===== config.mk =====
export PLATFORM = ihp-sg13g2
export DESIGN_NAME = bus_arbiter
export DESIGN_NICKNAME = d
export VERILOG_FILES = /design/src/rtl/bus_arbiter.sv
export SDC_FILE = /design/constraint.sdc
export NUM_CORES = 1
export LEC_CHECK = 0
export BUFFER_PORTS_ARGS = -buffer_cell sg13g2_buf_4
export CORE_MARGIN = 30
export CORE_UTILIZATION = 57
export CTS_BUF_LIST = sg13g2_buf_8
export DETAILED_ROUTE_END_ITERATION = 16
export PLACE_DENSITY = 0.85
export SYNTH_ARGS = -nofsm -noshare
export SYNTH_HDL_FRONTEND = slang
export SYNTH_SLANG_ARGS = --single-unit

===== constraint.sdc =====
create_clock -name clk -period 1.3 [get_ports clk]
set_input_delay 0.065 -clock clk [delete_from_list [all_inputs] [get_ports clk]]
set_output_delay 0.065 -clock clk [all_outputs]
set_load 0.03 [all_outputs]

===== src/rtl/bus_arbiter.sv =====
// ---------------------------------------------------------------------------
// bus_arbiter
//   Round-robin arbiter for the shared bus mux. It grants one source at a
//   time through a one-hot enable vector and limits how long a source keeps
//   the bus while others wait. It also registers the value seen on the bus
//   during each granted cycle, together with the id of the owner at the time.
//
// Parameters
//   WIDTH     bus data width
//   COUNT     number of bus sources (>= 2)
//   MAX_HOLD  max consecutive grant cycles per owner while others request
//
// Ports
//   clk       system clock, rising edge
//   rst_n     asynchronous active-low reset
//   req       per-source level request, bit i = source i
//   bus_data  current output of the bus mux
//   enable    one-hot registered grant, all-zero when idle
//   owner     index of the granted source, valid while busy
//   busy      |enable
//   bus_q     bus_data captured on a granted cycle
//   q_owner   owner index that accompanied bus_q
//   q_valid   strobe: bus_q/q_owner were updated on the last edge
//
// Optional feature
//   BUS_ARB_TURNAROUND_EN : when defined, every owner change goes through a
//   one-cycle TURN state with enable=0. When undefined, owner changes are
//   back-to-back with no gap.
// ---------------------------------------------------------------------------
module bus_arbiter #(
  parameter int WIDTH    = 8,
  parameter int COUNT    = 4,
  parameter int MAX_HOLD = 4
) (
  input  logic                     clk,
  input  logic                     rst_n,
  input  logic [COUNT-1:0]         req,
  input  logic [WIDTH-1:0]         bus_data,
  output logic [COUNT-1:0]         enable,
  output logic [$clog2(COUNT)-1:0] owner,
  output logic                     busy,
  output logic [WIDTH-1:0]         bus_q,
  output logic [$clog2(COUNT)-1:0] q_owner,
  output logic                     q_valid
);

  localparam int IW = $clog2(COUNT);
  localparam int HW = $clog2(MAX_HOLD + 1);
  localparam logic [HW-1:0]    HOLD_MAX = HW'(MAX_HOLD);
  localparam logic [COUNT-1:0] ONE_HOT0 = COUNT'(1);

`ifdef BUS_ARB_TURNAROUND_EN
  typedef enum logic [1:0] {IDLE, GRANT, TURN} state_t;
  logic [IW-1:0] pending;
`else
  typedef enum logic [1:0] {IDLE, GRANT} state_t;
`endif

  state_t        state;
  logic [IW-1:0] rr_ptr;      // last granted index, also drives owner
  logic          have_owner;  // clear until the first grant after reset
  logic [HW-1:0] hold;

  logic          idle_found;
  logic [IW-1:0] idle_pick;
  logic          other_found;
  logic [IW-1:0] other_pick;
  logic [IW-1:0] cand;
  int            idle_start;

  assign owner = rr_ptr;
  assign busy  = |enable;

  // Requester search. From IDLE the search includes every source, starting
  // just after the last owner (or at 0 straight out of reset). From GRANT
  // only the other sources are searched, starting after the current owner,
  // so an owner is only ever kept through the hold rules, never re-picked.
  always_comb begin
    idle_found  = 1'b0;
    idle_pick   = '0;
    other_found = 1'b0;
    other_pick  = '0;
    cand        = '0;
    idle_start  = have_owner ? (int'(rr_ptr) + 1) % COUNT : 0;
    for (int i = 0; i < COUNT; i++) begin
      cand = IW'((idle_start + i) % COUNT);
      if (!idle_found && req[cand]) begin
        idle_found = 1'b1;
        idle_pick  = cand;
      end
    end
    for (int i = 1; i < COUNT; i++) begin
      cand = IW'((int'(rr_ptr) + i) % COUNT);
      if (!other_found && req[cand]) begin
        other_found = 1'b1;
        other_pick  = cand;
      end
    end
  end

  // Arbitration FSM and bus capture. The capture uses the busy value from
  // before the edge, so q_valid trails each granted cycle by one clock.
  always_ff @(posedge clk or negedge rst_n) begin
    if (!rst_n) begin
      state      <= IDLE;
      enable     <= '0;
      rr_ptr     <= '0;
      have_owner <= 1'b0;
      hold       <= '0;
      bus_q      <= '0;
      q_owner    <= '0;
      q_valid    <= 1'b0;
`ifdef BUS_ARB_TURNAROUND_EN
      pending    <= '0;
`endif
    end else begin
      if (busy) begin
        bus_q   <= bus_data;
        q_owner <= rr_ptr;
        q_valid <= 1'b1;
      end else begin
        q_valid <= 1'b0;
      end

      case (state)
        IDLE: begin
          if (idle_found) begin
            state      <= GRANT;
            enable     <= ONE_HOT0 << idle_pick;
            rr_ptr     <= idle_pick;
            have_owner <= 1'b1;
            hold       <= HW'(1);
          end
        end

        GRANT: begin
          if (req[rr_ptr] && (!other_found || hold < HOLD_MAX)) begin
            // Keep the owner; the counter saturates once the limit is hit.
            if (hold < HOLD_MAX) begin
              hold <= hold + HW'(1);
            end
          end else if (other_found) begin
`ifdef BUS_ARB_TURNAROUND_EN
            state   <= TURN;
            enable  <= '0;
            pending <= other_pick;
`else
            enable  <= ONE_HOT0 << other_pick;
            rr_ptr  <= other_pick;
            hold    <= HW'(1);
`endif
          end else begin
            state  <= IDLE;
            enable <= '0;
          end
        end

`ifdef BUS_ARB_TURNAROUND_EN
        TURN: begin
          // The next owner was chosen on entry; it is granted unconditionally.
          state  <= GRANT;
          enable <= ONE_HOT0 << pending;
          rr_ptr <= pending;
          hold   <= HW'(1);
        end
`endif

        default: begin
          state  <= IDLE;
          enable <= '0;
        end
      endcase
    end
  end

  // Grant vector is one-hot or empty, and busy mirrors it.
  assert property (@(posedge clk) disable iff (!rst_n)
                   $onehot0(enable) && (busy == |enable));

endmodule


# Word-level counts from Yosys, hierarchy flattened
# Index checks and enable logic that the tools add are counted.
# totals
regBits,23
inputBits,14
output_inout_bits,18
elab_cells,103
# op_classes
add_sub_neg,7
order_cmp,9
n_eq_ne,7
shift,2
muxes,49
n_reduce_logical,21
# op_table
operator,count
2-bit two-way mux,14
2-bit by 3-bit < comparator with 1-bit output (second input constant),8
1-bit binary-select mux with 2-bit select,8
1-bit two-way mux,16
3-bit two-way mux,4
4-bit two-way mux,3
2-bit adder (second input constant),4
2-bit != test (second input constant),4
2-bit one-hot mux with 2 select lines,2
4-bit one-hot mux with 2 select lines,1
4-bit AND reduction,2
1-bit by 2-bit left shift with 4-bit output (first input constant),2
1-bit logical AND,6
1-bit logical NOT,6
3-bit != test (second input constant),2
3-bit one-hot mux with 2 select lines,1
2-bit by 1-bit adder with 2-bit output (second input constant),2
2-bit AND reduction,2
4-bit OR reduction,1
3-bit by 1-bit adder with 3-bit output (second input constant),1
3-bit < comparator (second input constant),1
3-bit AND reduction,1
2-bit by 1-bit == test with 1-bit output (second input constant),1
2-bit logical NOT,1
2 further kinds,2

# Longest topological paths before layout
# Gate-level depths: netlist of the first run.
# logic_depth
word_depth,17
mapped_depth,8
ltp_nobuf,6

# Least setup slack after synthesis of the first run
# OpenSTA, ideal clock, no wires.
# synth_timing
path_kind,reg-to-reg
start,"register rr_ptr[1], in the netlist owner[1]"
end,register enable[1]
setup_time_ps,119
arrival_time_ps,1184
required_ps,1181
setup_slack_ps,-4
stages_incl_launch_ff,8
path_buffers,1
period_less_slack_ps,1304
cell_sequence,dfrbpq_1 -> mux2_1 -> nor4_1 -> a221oi_1 -> a221oi_1 -> buf_2 -> mux2_1 -> a21o_1
# synth_between
elab_chain_cells,17
elab_cells_between_ends,59
classes_between,add/sub: 6; eq/ne: 2; shift: 2; mux: 35; reduce/logical: 14
# synth_rtl
item,line_no,text
from (decl),60,logic [IW-1:0] rr_ptr;
from (signal assigned),130,rr_ptr <= idle_pick;
from (signal assigned),149,rr_ptr <= other_pick;
branches (longest 17 deep; another with 2-bit by 1-bit adder with 2-bit output),-,
to (signal assigned),129,enable <= ONE_HOT0 << idle_pick;
to (signal assigned),148,enable <= ONE_HOT0 << other_pick;
to (decl),39,"output logic [COUNT-1:0] enable,"
# Several ways; the timed one is not identified. The select of a mux whose other input is x is not followed.
# A chain may end at the register's enable or synchronous reset.

# Final worst setup path of the first run
# layout_timing
start,"register rr_ptr[1], in the netlist owner[1]"
end,"register rr_ptr[0], in the netlist owner[0]"
# layout_between
elab_chain_cells,16
elab_cells_between_ends,58
classes_between,add/sub: 6; eq/ne: 3; mux: 35; reduce/logical: 14
# layout_rtl
item
branches (longest 16 deep; another with 2-bit by 1-bit adder with 2-bit output)
# Several ways; the timed one is not identified. The select of a mux whose other input is x is not followed.

==> summary.txt, run 1 <==
Status
  • Status: finished, final reports clean

Worst hold path
  • Hold depth: 2
  • Hold WC Path Type: in -> reg
  • Worst Min Path Start: bus_data[3]
  • Hold EP: bus_q[3]$_DFFE_PN0P_

Placement
  • Port bufs: 31
  • Routability cong.: between 0.5 and 0.6
  • Placed Area: approximately 3100 sq um
  • # placed instances: 208
  • Post-DP HPWL: ~4600 microns

STA
  • Peak Freq: 0.783 GHz
  • Max-fanout violation count: 0
  • Tmin final: 1.28 ns
  • Max-slew violations: 0
  • Tightest Pin Transition: around 0.22 ns
  • Fin Hold WS: 0.119 ns
  • Final setup fails: 0
  • Final Hold Vio Count: 0
  • RSZ-0062 raised after global routing: yes
  • Clock Skews: between 0.003 and 0.004 ns
  • Relative slew slack: about nine tenths
  • Period utilization: between 90% and 100%

Clocking
  • Clock latency on the worst-skew pair: between 0.1 and 0.15 ns
  • CTS tree: built
  • CTS Hold Bufs: 0
  • TritonCTS buffer count: 5
  • CTS clk-pin slew, worst paths: roughly 0.03 ns
  • Clock buffer depth: 2
  • CTS Root Cell: buf_8
  • Num Clock Sinks: 22
  • Max H-tree Level: 2

Logic synthesis
  • Post-synth top area cell: dfrbpq_1
  • Post-Synthesis Mean Instance Area: about 17 sq um
  • Predominant post-synthesis flop cell: dfrbpq_1
  • Share of the synthesized area in the top cell type: between 40% and 50%
  • Mapped cell area: roughly 2600 sq um
  • Commonest cells in the netlist: dfrbpq_1, mux2_1, nor2_1
  • Mapped Cells: between 150 and 200
  • Count leader, synth: dfrbpq_1
  • Top cells by area, synth: dfrbpq_1, mux2_1, buf_8
  • Ys Warns: 1
  • Sequential fraction of the synthesis area: a little over 40%
  • Unique masters post-synth: 35
  • Flops & latches, synth: 22
  • Syn Nets: ~170

Layout
  • P&R area growth vs syn: 29.3%
  • Fraction of layout cells with a size suffix above 1: between 20% and 30%
  • Fin nets: 240
  • Finished Layout Cells: 227
  • N_diodes: 0
  • Final core utilization: 78.1%
  • Final non-filler cell area: around 3400 sq um

Routing
  • DRC: 0
  • First-pass iteration count of the detailed router: 4
  • DRT iter0 DRCs: 166
  • Via count: around 1.4k
  • Vias per cell: between 6 and 7
  • Final WL: around 5900 microns
  • Wirelength per Cell: around 26 microns
  • Post-route antenna net violation count: 0

Worst setup path
  • CP cell instances: buf_1 > nor4_2 > a221oi_1 > buf_1 > and3_1 > or2_2 > mux2_1
  • CP most frequent cell: buf_1
  • Setup crit start kind: flip-flop
  • Worst Setup End Kind: flip-flop
  • CP max-delay cell: dfrbpq_2
  • Worst EP arrival: ~1.3 ns
  • R2r setup slk: ~0.023 ns
  • R2R depth: 7
  • Setup CP Type: reg -> reg
  • Buf/Inv on CP: 2
  • R2R Path End: owner[0]$_DFFE_PN0P_
  • WP data required: 1.33 ns
  • Crit-path max FO: 5
  • RR Startpoint: owner[1]$_DFFE_PN0P_
  • CP max stage delay: between 0.2 and 0.25 ns
  • CP delay by family, top: simple AND/OR/NAND/NOR gates

Job
  • Max-cap viol count: 0

Floorplanning
  • Die height: 128 microns
  • # IOs: 32
  • Core Rows: 17
  • Initial Util: 60.4%
  • Die ar.: ~16000 sq um
  • Die width: ~130 microns
  • TAP cells: 0
  • CORE AREA: roughly 4300 sq um

GRT
  • Antenna violations before repair: 0
  • Vias in the first global route: ~1.3k
  • Overflow after GRT: 0
  • Largest net degree at the start of global routing: 9
  • Global Route Usage Sum: 4.82%
  • Global-route wire length before repair: roughly 8700 microns

Power
  • LEAKAGE: 0.0882 uW
  • Pwr dens: around 1200 nW/um^2
  • Worst vdd ir: 11900 uV
==> power by group <==
| part | internal (uW) | switching [uW] |
|---|---|---|
| Sequential | 1330 | 131 |
| Clock | 290 | 172 |
| Combinational | 997 | 977 |
| Total | 2620 | 1280 |
==> worst reg2reg max path, stage by stage, from the launching register on <==
cell and delay, ns:
dfrbpq_2 0.22, buf_1 0.11, nor4_2 0.05, a221oi_1 0.22, buf_1 0.13, and3_1 0.15, or2_2 0.12, mux2_1 0.16
==> what timing repair did <==
action | 4_1_cts | 5_1_grt
endpoints found under the setup margin | 5 | 6
cloned | 0 | 0
gates resized for setup | 1 | 12
setup buffers | 1 | 10
pin swaps | 1 | 8
==> how the worst max path moves through the flow <==
stage / start / end / slack [ns] / cells after the start
after global routing: owner[0]$_DFFE_PN0P_ / owner[0]$_DFFE_PN0P_ / -0.05 / 9
after floorplan: owner[0]$_DFFE_PN0P_ / enable[1]$_DFFE_PN0P_ / 0.03 / 7
final: owner[1]$_DFFE_PN0P_ / owner[0]$_DFFE_PN0P_ / 0.02 / 7
after global placement: owner[1]$_DFFE_PN0P_ / enable[0]$_DFFE_PN0P_ / 0.04 / 8
after CTS: owner[1]$_DFFE_PN0P_ / enable[0]$_DFFE_PN0P_ / 0.02 / 8
after detailed placement: owner[1]$_DFFE_PN0P_ / enable[1]$_DFFE_PN0P_ / -0.005 / 6
==> layout by cell type (no fill, tap or decap) <==
master | synthesis | routed
nor3_2 | 0 | 1
mux2_2 | 1 | 1
nand3_1 | 7 | 7
or2_1 | 3 | 3
nor2_2 | 1 | 1
inv_1 | 5 | 8
buf_8 | 5 | 6
nor2b_1 | 6 | 4
nand4_1 | 1 | 1
a221oi_1 | 4 | 4
nor2_1 | 13 | 13
or4_1 | 1 | 1
a22oi_1 | 3 | 3
buf_4 | 2 | 33
nand2b_2 | 1 | 1
o21ai_1 | 8 | 8
and2_1 | 2 | 2
nand2_1 | 11 | 11
nand2_2 | 2 | 2
nor2b_2 | 2 | 4
a21o_1 | 5 | 5
buf_2 | 2 | 10
nand3b_1 | 4 | 4
nor4_2 | 2 | 3
dfrbpq_1 | 22 | 20
buf_1 | 1 | 31
or2_2 | 2 | 2
xor2_1 | 1 | 1
nor4_1 | 2 | 1
nor3_1 | 2 | 1
dfrbpq_2 | 0 | 2
a21oi_1 | 10 | 10
mux2_1 | 14 | 14
nand2b_1 | 7 | 7
and3_1 | 1 | 1
or3_1 | 1 | 1
==> logic make-up after synthesis <==
logic type / share of synthesized area (%)
XOR/XNOR: 0.556
AND/OR/NAND/NOR: 26.1
multiplexers: 10.5
flip-flops: 41.3
buffers and inverters: 9.39
AO/OA/AOI/OAI: 12.2
==> final cells by class <==
| cell class | instances | area [sq um] |
|---|---|---|
| clock buffers | 5 | 118 |
| clock inverters | 3 | 16.3 |
| fillers | 181 | 945 |
| inverters | 5 | 27.2 |
| multi-input cells | 117 | 1310 |
| flip-flops and latches | 22 | 1080 |
| repair buffers | 75 | 818 |
==> metal layers <==
layer   share of wire [%]  global-route usage, %  wire length (microns)
Metal2                 55                   13.0                   3230
Metal3                 41                   6.99                   2400
Metal4                4.2                      0                    247
Metal5                  0                      0                      0
==> registers in the layout, indices dropped and copies added, names as in the netlist <==
register,flops
hold,3
bus_q,8
state,1
q_valid,1
enable,4
q_owner,2
owner,2
have_owner,1
==> per-stage QoR <==
step	total power [uW]	TNS [ns]	setup WS, ns
3_5_place_dp	3280	-0.00531	-0.00531
2_1_floorplan	2660	0	0.0280
5_1_grt	4100	-0.139	-0.0475
4_1_cts	3780	0	0.0238
6_report	3900	0	0.0228
3_3_place_gp	3210	0	0.0422
Note: power is estimated with default switching activity, not from simulation.
==> run 2, diff against run 1 <==
--- a/config.mk
+++ b/config.mk
@@ -5,6 +5,7 @@
 export SDC_FILE = /design/constraint.sdc
 export NUM_CORES = 1
 export LEC_CHECK = 0
+export ABC_AREA = 1
 export BUFFER_PORTS_ARGS = -buffer_cell sg13g2_buf_4
 export CORE_MARGIN = 30
 export CORE_UTILIZATION = 57
==> run 2 against run 1 <==
Cell count rose by 11%. Register-to-register slack got worse by 0.03 ns. Sequential power barely moved. First-iteration DRC count fell by 34%. Synthesized area rose by 0.70%. Maximum frequency fell by 2.0%. Via count rose by 6.3%. Final area rose by 0.81%. The flow now finishes with violations (negative setup slack).
==> summary.txt, run 2 <==
Floorplanning
  • Core Rows: 17 (unchanged)
  • Die height: 128 microns (about the same)
  • Initial Util: 60.8% (was 60.4%)
  • Die ar.: 16400 sq um (was 16300 sq um)
  • # IOs: 32 (unchanged)
  • CORE AREA: 4320 sq um (unchanged)
  • Die width: 128 microns (about the same)
  • TAP cells: 0 (unchanged)

GRT
  • Largest net degree at the start of global routing: 9 (unchanged)
  • Antenna violations before repair: 0 (unchanged)
  • Global-route wire length before repair: 8940 microns (was 8700 microns)
  • Global Route Usage Sum: 4.93% (was 4.82%)
  • Overflow after GRT: 0 (unchanged)
  • Vias in the first global route: 1384 (was 1308)

Logic synthesis
  • Syn Nets: 207 (was 169)
  • Unique masters post-synth: 21 (was 35)
  • Flops & latches, synth: 22 (unchanged)
  • Commonest cells in the netlist: nand2_1, nor2_1, dfrbpq_1 (was dfrbpq_1, mux2_1, nor2_1)
  • Post-Synthesis Mean Instance Area: 13.6 sq um (was 16.8 sq um)
  • Mapped cell area: 2630 sq um (was 2610 sq um)
  • Mapped Cells: 193 (was 155)
  • Top cells by area, synth: dfrbpq_1, nand2_1, nor2_1 (was dfrbpq_1, mux2_1, buf_8)
  • Share of the synthesized area in the top cell type: 41.0% (was 41.3%)
  • Sequential fraction of the synthesis area: 41.0% (was 41.3%)
  • Count leader, synth: nand2_1 (was dfrbpq_1)
  • Predominant post-synthesis flop cell: dfrbpq_1 (unchanged)
  • Ys Warns: 1 (unchanged)
  • Post-synth top area cell: dfrbpq_1 (unchanged)

Placement
  • Placed Area: 3190 sq um (was 3100 sq um)
  • # placed instances: 240 (was 208)
  • Post-DP HPWL: 4790 microns (was 4600 microns)
  • Routability cong.: 0.527 (was 0.521)
  • Port bufs: 31 (unchanged)

Routing
  • Metal3 WL: 2420 microns (was 2400 microns)
  • Vias per cell: 5.84 (was 6.12)
  • Metal4 wire length: 384 microns (was 247 microns)
  • WL Metal2: 3200 microns (was 3230 microns)
  • DRC: 0 (unchanged)
  • First-pass iteration count of the detailed router: 4 (unchanged)
  • Final WL: 6010 microns (was 5870 microns)
  • Wirelength per Cell: 23.7 microns (was 25.9 microns)
  • Post-route antenna net violation count: 0 (unchanged)
  • Via count: 1477 (was 1390)
  • DRT iter0 DRCs: 110 (was 166)

Layout
  • N_diodes: 0 (unchanged)
  • Final non-filler cell area: 3400 sq um (was 3370 sq um)
  • Top Registers: bus_q: 8 flops, enable: 4 flops, hold: 3 flops (unchanged)
  • P&R area growth vs syn: 29.4% (was 29.3%)
  • Final core utilization: 78.7% (was 78.1%)
  • Max FFs per register: 8 (unchanged)
  • Top reg by flops: bus_q (unchanged)
  • Fraction of layout cells with a size suffix above 1: 34.0% (was 29.1%)
  • Finished Layout Cells: 253 (was 227)
  • Commonest non-fill, non-tap cells in the layout: nand2_1, buf_4, nor2_1 (was buf_4, buf_1, dfrbpq_1)
  • Fin nets: 267 (was 240)
  • Most common cell after layout, fill and taps aside: nand2_1 (was buf_4)

Status
  • Failing checks: negative setup slack
  • Status: complete, but fails checks (was finished, final reports clean)

STA
  • Max-fanout violation count: 0 (unchanged)
  • Clock Skews: 0.00137 ns (was 0.00378 ns)
  • Peak Freq: 0.767 GHz (was 0.783 GHz)
  • Setup TNS Final: -0.00384 ns (was 0 ns)
  • Relative slew slack: 91.4% (was 91.2%)
  • Tightest Pin Transition: 0.215 ns (was 0.220 ns)
  • RSZ-0062 raised after global routing: yes (unchanged)
  • Final Hold Vio Count: 0 (unchanged)
  • Final setup fails: 1 (was 0)
  • Period utilization: 100% (was 98.2%)
  • Final WS setup: -0.00384 ns (was 0.0228 ns)
  • Tmin final: 1.30 ns (was 1.28 ns)
  • Max-slew violations: 0 (unchanged)

Clocking
  • Clock latency on the worst-skew pair: 0.14 ns (about the same)
  • CTS Hold Bufs: 0 (unchanged)
  • CTS Root Cell: buf_8 (unchanged)
  • Clock buffer depth: 2 (unchanged)
  • TritonCTS buffer count: 5 (unchanged)
  • Num Clock Sinks: 22 (unchanged)
  • CTS tree: built (unchanged)
  • CTS clk-pin slew, worst paths: 0.03 ns (about the same)
  • Max H-tree Level: 2 (unchanged)

Worst setup path
  • Worst EP arrival: 1.32 ns (was 1.30 ns)
  • Instance count on the critical path: 11 (was 7)
  • WP data required: 1.32 ns (was 1.33 ns)
  • Setup crit start kind: flip-flop (unchanged)
  • R2R depth: 11 (was 7)
  • CP cell instances: buf_8 > nand2_2 > nand2_1 > nand2_2 > nor2_2 > nand4_1 > nand2_1 > nor2b_2 > nor2_2 > nand2b_1 > a21oi_2 (was buf_1 > nor4_2 > a221oi_1 > buf_1 > and3_1 > or2_2 > mux2_1)
  • Worst Setup End Kind: flip-flop (unchanged)
  • CP max stage delay: 0.21 ns (was 0.22 ns)
  • CP delay by family, top: simple AND/OR/NAND/NOR gates (unchanged)
  • Setup CP Type: reg -> reg (unchanged)
  • CP max-delay cell: dfrbpq_2 (unchanged)
  • Crit-path max FO: 8 (was 5)
  • Buf/Inv on CP: 1 (was 2)

Power
  • Gate power share: 55.3% (was 50.7%)
  • Switching power: 1700 uW (was 1280 uW)
  • Internal power: 2570 uW (was 2620 uW)
  • LEAKAGE: 0.0870 uW (was 0.0882 uW)
  • Flop pwr share: 34.2% (was 37.5%)
  • Pwr dens: 1260 nW/um^2 (was 1160 nW/um^2)
  • Worst vdd ir: 16500 uV (was 11900 uV)
  • Sw frac: 39.9% (was 32.9%)
  • Part of the power in the clock network: 10.5% (was 11.9%)

Job
  • Max-cap viol count: 0 (unchanged)

Worst hold path
  • Hold WC Path Type: in -> reg (unchanged)
  • Hold depth: 2 (unchanged)
==> run 2: changes by cell type after synthesis, sizes merged, moves of 4 or more <==
cell	change
or2	-5
nand2	+53
nor2b	-4
a221oi	-4
nor2	+24
a21oi	+5
buf	-9
o21ai	-5
nand2b	-7
inv	+14
nand3b	-4
a21o	-5
mux2	-7
nor4	-4
==> run 2: through the flow <==
stage                     hold WS, ns  setup WS [ns]  power, uW
after floorplan                 0.162         0.0294       2990
after global placement          0.265         0.0286       3610
after detailed placement        0.261        -0.0329       3700
after CTS                       0.113        0.00393       4210
after global routing            0.116        -0.0628       4530
final                           0.118       -0.00384       4270
==> run 2: final timing paths <==
| check | endpoint | slack (ns) | startpoint |
|---|---|---|---|
| max reg2reg | enable[2]$_DFFE_PN0P_ | -0.004 | have_owner$_DFFE_PN0P_ |
| min reg2reg | enable[0]$_DFFE_PN0P_ | 0.31 | enable[0]$_DFFE_PN0P_ |
| max in group asynchronous | enable[1]$_DFFE_PN0P_ | 0.90 | rst_n |
| min in group asynchronous | q_owner[0]$_DFFE_PN0P_ | 0.13 | rst_n |
| max | enable[2]$_DFFE_PN0P_ | -0.004 | have_owner$_DFFE_PN0P_ |
| min | bus_q[0]$_DFFE_PN0P_ | 0.12 | bus_data[0] |
==> run 2: cells by family after synthesis <==
| group | synth area share [%] |
|---|---|
| buffers and inverters | 6.63 |
| muxes | 5.52 |
| xor gates and xnor gates | 1.10 |
| and+or+nand+nor | 38.9 |
| DFF | 41.0 |
| AOI/OAI and AO/OA | 6.84 |
==> run 2: final cells by class <==
class,count,area (sq um)
Fill cell,175,918
Sequential cell,22,1080
Multi-Input combinational cell,150,1410
Inverter,19,122
Clock buffer,5,118
Clock inverter,2,10.9
Timing Repair Buffer,55,662
==> run 2: power by group through the flow <==
stage	Combinational, uW	Clock [uW]	Sequential [uW]
CTS	2290	453	1460
global placement	2170	0	1440
detailed placement	2240	0	1460
finish	2360	449	1460
global route	2570	476	1490
floorplan	1380	0	1610
==> run 2: timing repair <==
action / 4_1_cts / 5_1_grt
pin swaps: 3 / 8
resized for setup: 2 / 8
endpoints found under the setup margin: 5 / 8
endpoints found under the hold margin: 0 / 0
setup buffers: 2 / 4
==> run 2: per-layer routing <==
layer | GRT usage, % | share of wire (%) | vias to the layer above
Metal4 | 0 | 6.4 | 0
Metal2 | 13.3 | 53 | 658
Metal3 | 7.16 | 40 | 67
Metal1 | - | - | 752
Metal5 | 0 | 0 | -
==> run 3, diff against run 2 <==
--- a/config.mk
+++ b/config.mk
@@ -7,11 +7,13 @@
 export LEC_CHECK = 0
 export ABC_AREA = 1
 export BUFFER_PORTS_ARGS = -buffer_cell sg13g2_buf_4
+export CELL_PAD_IN_SITES_DETAIL_PLACEMENT = 1
+export CELL_PAD_IN_SITES_GLOBAL_PLACEMENT = 1
 export CORE_MARGIN = 30
-export CORE_UTILIZATION = 57
+export CORE_UTILIZATION = 43
 export CTS_BUF_LIST = sg13g2_buf_8
 export DETAILED_ROUTE_END_ITERATION = 16
-export PLACE_DENSITY = 0.85
+export PLACE_DENSITY = 0.84
 export SYNTH_ARGS = -nofsm -noshare
 export SYNTH_HDL_FRONTEND = slang
 export SYNTH_SLANG_ARGS = --single-unit
==> run 3 against run 2 <==
The flow now finishes without violations. Highest routed layer unchanged. Sequential share of layout area down 0.27 points. Largest power group unchanged. Critical path type unchanged. Via count fell by 2.3%. Routed wire length grew 3.2%. Sequential power barely moved. First-iteration DRC count shrank 51%. Clock skew about the same. Cell count up 2.4%. Critical endpoint is now enable[0]$_DFFE_PN0P_.
==> summary.txt, run 3 (same netlist as run 2, synthesis figures left out) <==
Worst setup path
  • R2R depth: 15 (was 11)
  • Crit-path max FO: 8 (unchanged)
  • Critical path origin: owner[0]$_DFFE_PN0P_ (was have_owner$_DFFE_PN0P_)
  • RR Startpoint: owner[0]$_DFFE_PN0P_ (was have_owner$_DFFE_PN0P_)
  • WP data required: 1.32 ns (about the same)
  • R2R Path End: enable[0]$_DFFE_PN0P_ (was enable[2]$_DFFE_PN0P_)
  • R2r setup slk: 0.003 ns (was -0.004 ns)
  • Worst EP arrival: 1.32 ns (about the same)
  • Setup crit start kind: flip-flop (unchanged)
  • Setup CP Type: reg -> reg (unchanged)
  • Worst Setup End Kind: flip-flop (unchanged)
  • CP endpoint: enable[0]$_DFFE_PN0P_ (was enable[2]$_DFFE_PN0P_)

Layout
  • Max FFs per register: 8 (unchanged)
  • N_diodes: 0 (unchanged)
  • Top Registers: bus_q: 8 flops, enable: 4 flops, hold: 3 flops (unchanged)
  • P&R area growth vs syn: 30.5% (was 29.4%)
  • Most common cell after layout, fill and taps aside: nand2_1 (unchanged)
  • Finished Layout Cells: 259 (was 253)
  • Fraction of layout cells with a size suffix above 1: 32.8% (was 34.0%)
  • Fin nets: 273 (was 267)
  • Reg area: 1080 sq um (unchanged)
  • FILL cells: 415 (was 175)
  • Multi-input combinational cell area: 1410 sq um (about the same)
  • Top reg by flops: bus_q (unchanged)
  • Commonest non-fill, non-tap cells in the layout: nand2_1, buf_4, buf_1 (was nand2_1, buf_4, nor2_1)

STA
  • Max-slew violations: 0 (unchanged)
  • Fin Hold WS: 0.120 ns (was 0.118 ns)
  • Peak Freq: 0.771 GHz (was 0.767 GHz)
  • Tmin final: 1.30 ns (about the same)
  • RSZ-0062 raised after global routing: yes (unchanged)
  • Period utilization: 99.8% (was 100%)
  • Final setup fails: 0 (was 1)
  • Relative slew slack: 91.4% (about the same)
  • Final Hold Vio Count: 0 (unchanged)
  • Tightest Pin Transition: 0.215 ns (about the same)
  • Setup TNS Final: 0 ns (was -0.00384 ns)
  • Max-fanout violation count: 0 (unchanged)
  • Clock Skews: 0.00152 ns (was 0.00137 ns)
  • Final WS setup: 0.00252 ns (was -0.00384 ns)

GRT
  • Overflow after GRT: 0 (unchanged)
  • Antenna violations before repair: 0 (unchanged)
  • Global Route Usage Sum: 4.16% (was 4.93%)
  • Vias in the first global route: 1349 (was 1384)
  • Largest net degree at the start of global routing: 9 (unchanged)
  • Global-route wire length before repair: 9100 microns (was 8940 microns)

Power
  • Sw frac: 39.8% (was 39.9%)
  • Pwr dens: 1260 nW/um^2 (about the same)
  • Flop pwr share: 33.5% (was 34.2%)
  • LEAKAGE: 0.150 uW (was 0.0870 uW)
  • Power, Total: 4310 uW (was 4270 uW)
  • Worst vdd ir: 14700 uV (was 16500 uV)
  • Part of the power in the clock network: 10.5% (about the same)
  • Switching power: 1710 uW (was 1700 uW)
  • Internal power: 2590 uW (was 2570 uW)
  • Gate power share: 56.0% (was 55.3%)

Placement
  • # placed instances: 238 (was 240)
  • Port bufs: 31 (unchanged)
  • Routability cong.: 0.549 (was 0.527)
  • Dpl ws: -0.0165 ns (was -0.0329 ns)
  • Post-DP HPWL: 5010 microns (was 4790 microns)

Routing
  • DRC: 0 (unchanged)
  • Wirelength per Cell: 23.9 microns (was 23.7 microns)
  • Final WL: 6200 microns (was 6010 microns)
  • DRT iter0 DRCs: 54 (was 110)
  • Post-route antenna net violation count: 0 (unchanged)
  • Vias per cell: 5.57 (was 5.84)
  • Via count: 1443 (was 1477)
  • First-pass iteration count of the detailed router: 4 (unchanged)

Job
  • Max-cap viol count: 0 (unchanged)

Clocking
  • CTS clk-pin slew, worst paths: 0.03 ns (about the same)
  • Clock latency on the worst-skew pair: 0.14 ns (about the same)
  • CTS Hold Bufs: 0 (unchanged)
  • TritonCTS buffer count: 5 (unchanged)
  • Clock buffer depth: 2 (unchanged)
  • Max H-tree Level: 2 (unchanged)
  • CTS tree: built (unchanged)
  • CTS Root Cell: buf_8 (unchanged)
  • Num Clock Sinks: 22 (unchanged)

Status
  • Status: finished, final reports clean (was complete, but fails checks)

Floorplanning
  • Core Rows: 20 (was 17)
  • Die height: 138 microns (was 128 microns)
  • # IOs: 32 (unchanged)
  • Die width: 138 microns (was 128 microns)
  • Die ar.: 19100 sq um (was 16400 sq um)
  • CORE AREA: 5880 sq um (was 4320 sq um)
  • TAP cells: 0 (unchanged)
  • Initial Util: 44.7% (was 60.8%)

Worst hold path
  • Hold WC Path Type: in -> reg (unchanged)
[run 3: stage by stage]
stage                     util, %  instance area [sq um]
after global placement       53.7                   3160
after detailed placement     53.7                   3160
after CTS                    56.2                   3300
after global routing         58.3                   3430
final                        58.3                   3430
after floorplan                 -                   2630
[run 3: repair_timing]
item                                    4_1_cts  5_1_grt
setup buffers                                 2       12
gates cloned                                  0        0
endpoints found under the setup margin        4        7
gates resized for setup                       1       11
pin swaps                                     0       12
[run 3: power by group through the flow]
stage	combinational [uW]	sequential [uW]	clock, uW
2_1_floorplan	1380	1610	0
3_3_place_gp	2190	1430	0
3_5_place_dp	2270	1440	0
4_1_cts	2300	1450	459
5_1_grt	2620	1470	485
6_report	2410	1440	451
[run 3: how the worst min path moves through the flow]
| stage | from | end | slack [ns] | cells past startpoint |
|---|---|---|---|---|
| after floorplan | rst_n | bus_q[0]$_DFFE_PN0P_ | 0.16 | 0 |
| after CTS | bus_data[7] | bus_q[7]$_DFFE_PN0P_ | 0.12 | 2 |
| final | bus_data[7] | bus_q[7]$_DFFE_PN0P_ | 0.12 | 2 |
| after global placement | bus_data[0] | bus_q[0]$_DFFE_PN0P_ | 0.26 | 2 |
| after global routing | bus_data[2] | bus_q[2]$_DFFE_PN0P_ | 0.12 | 2 |
| after detailed placement | bus_data[7] | bus_q[7]$_DFFE_PN0P_ | 0.26 | 2 |
[run 3: final cells by class]
cell class | count | area share (%)
multi-input combinational | 150 | 41.1
clock inverter | 2 | 0.317
clock buffer | 5 | 3.44
timing repair buffer | 61 | 20.1
sequential | 22 | 31.5
inverter | 19 | 3.54
[run 3: worst max-delay path, stage by stage, from the launching register on]
cell,delay (ns)
dfrbpq_2,0.20
buf_8,0.09
inv_8,0.03
nand2_2,0.12
nand2_2,0.07
nand2_2,0.08
nand2_2,0.05
buf_1,0.08
nor2_1,0.05
nor2_2,0.06
nand2_1,0.06
nor2b_2,0.06
nor2_2,0.05
nor2_2,0.08
nand2_1,0.06
nand2_1,0.04
[run 3: routing by layer]
layer | wire (microns) | vias up | global-route usage [%]
Metal1 | - | 760 | -
Metal2 | 3540 | 673 | 11.2
Metal3 | 2610 | 10 | 6.06
Metal4 | 44 | 0 | 0
Metal5 | 0 | - | 0
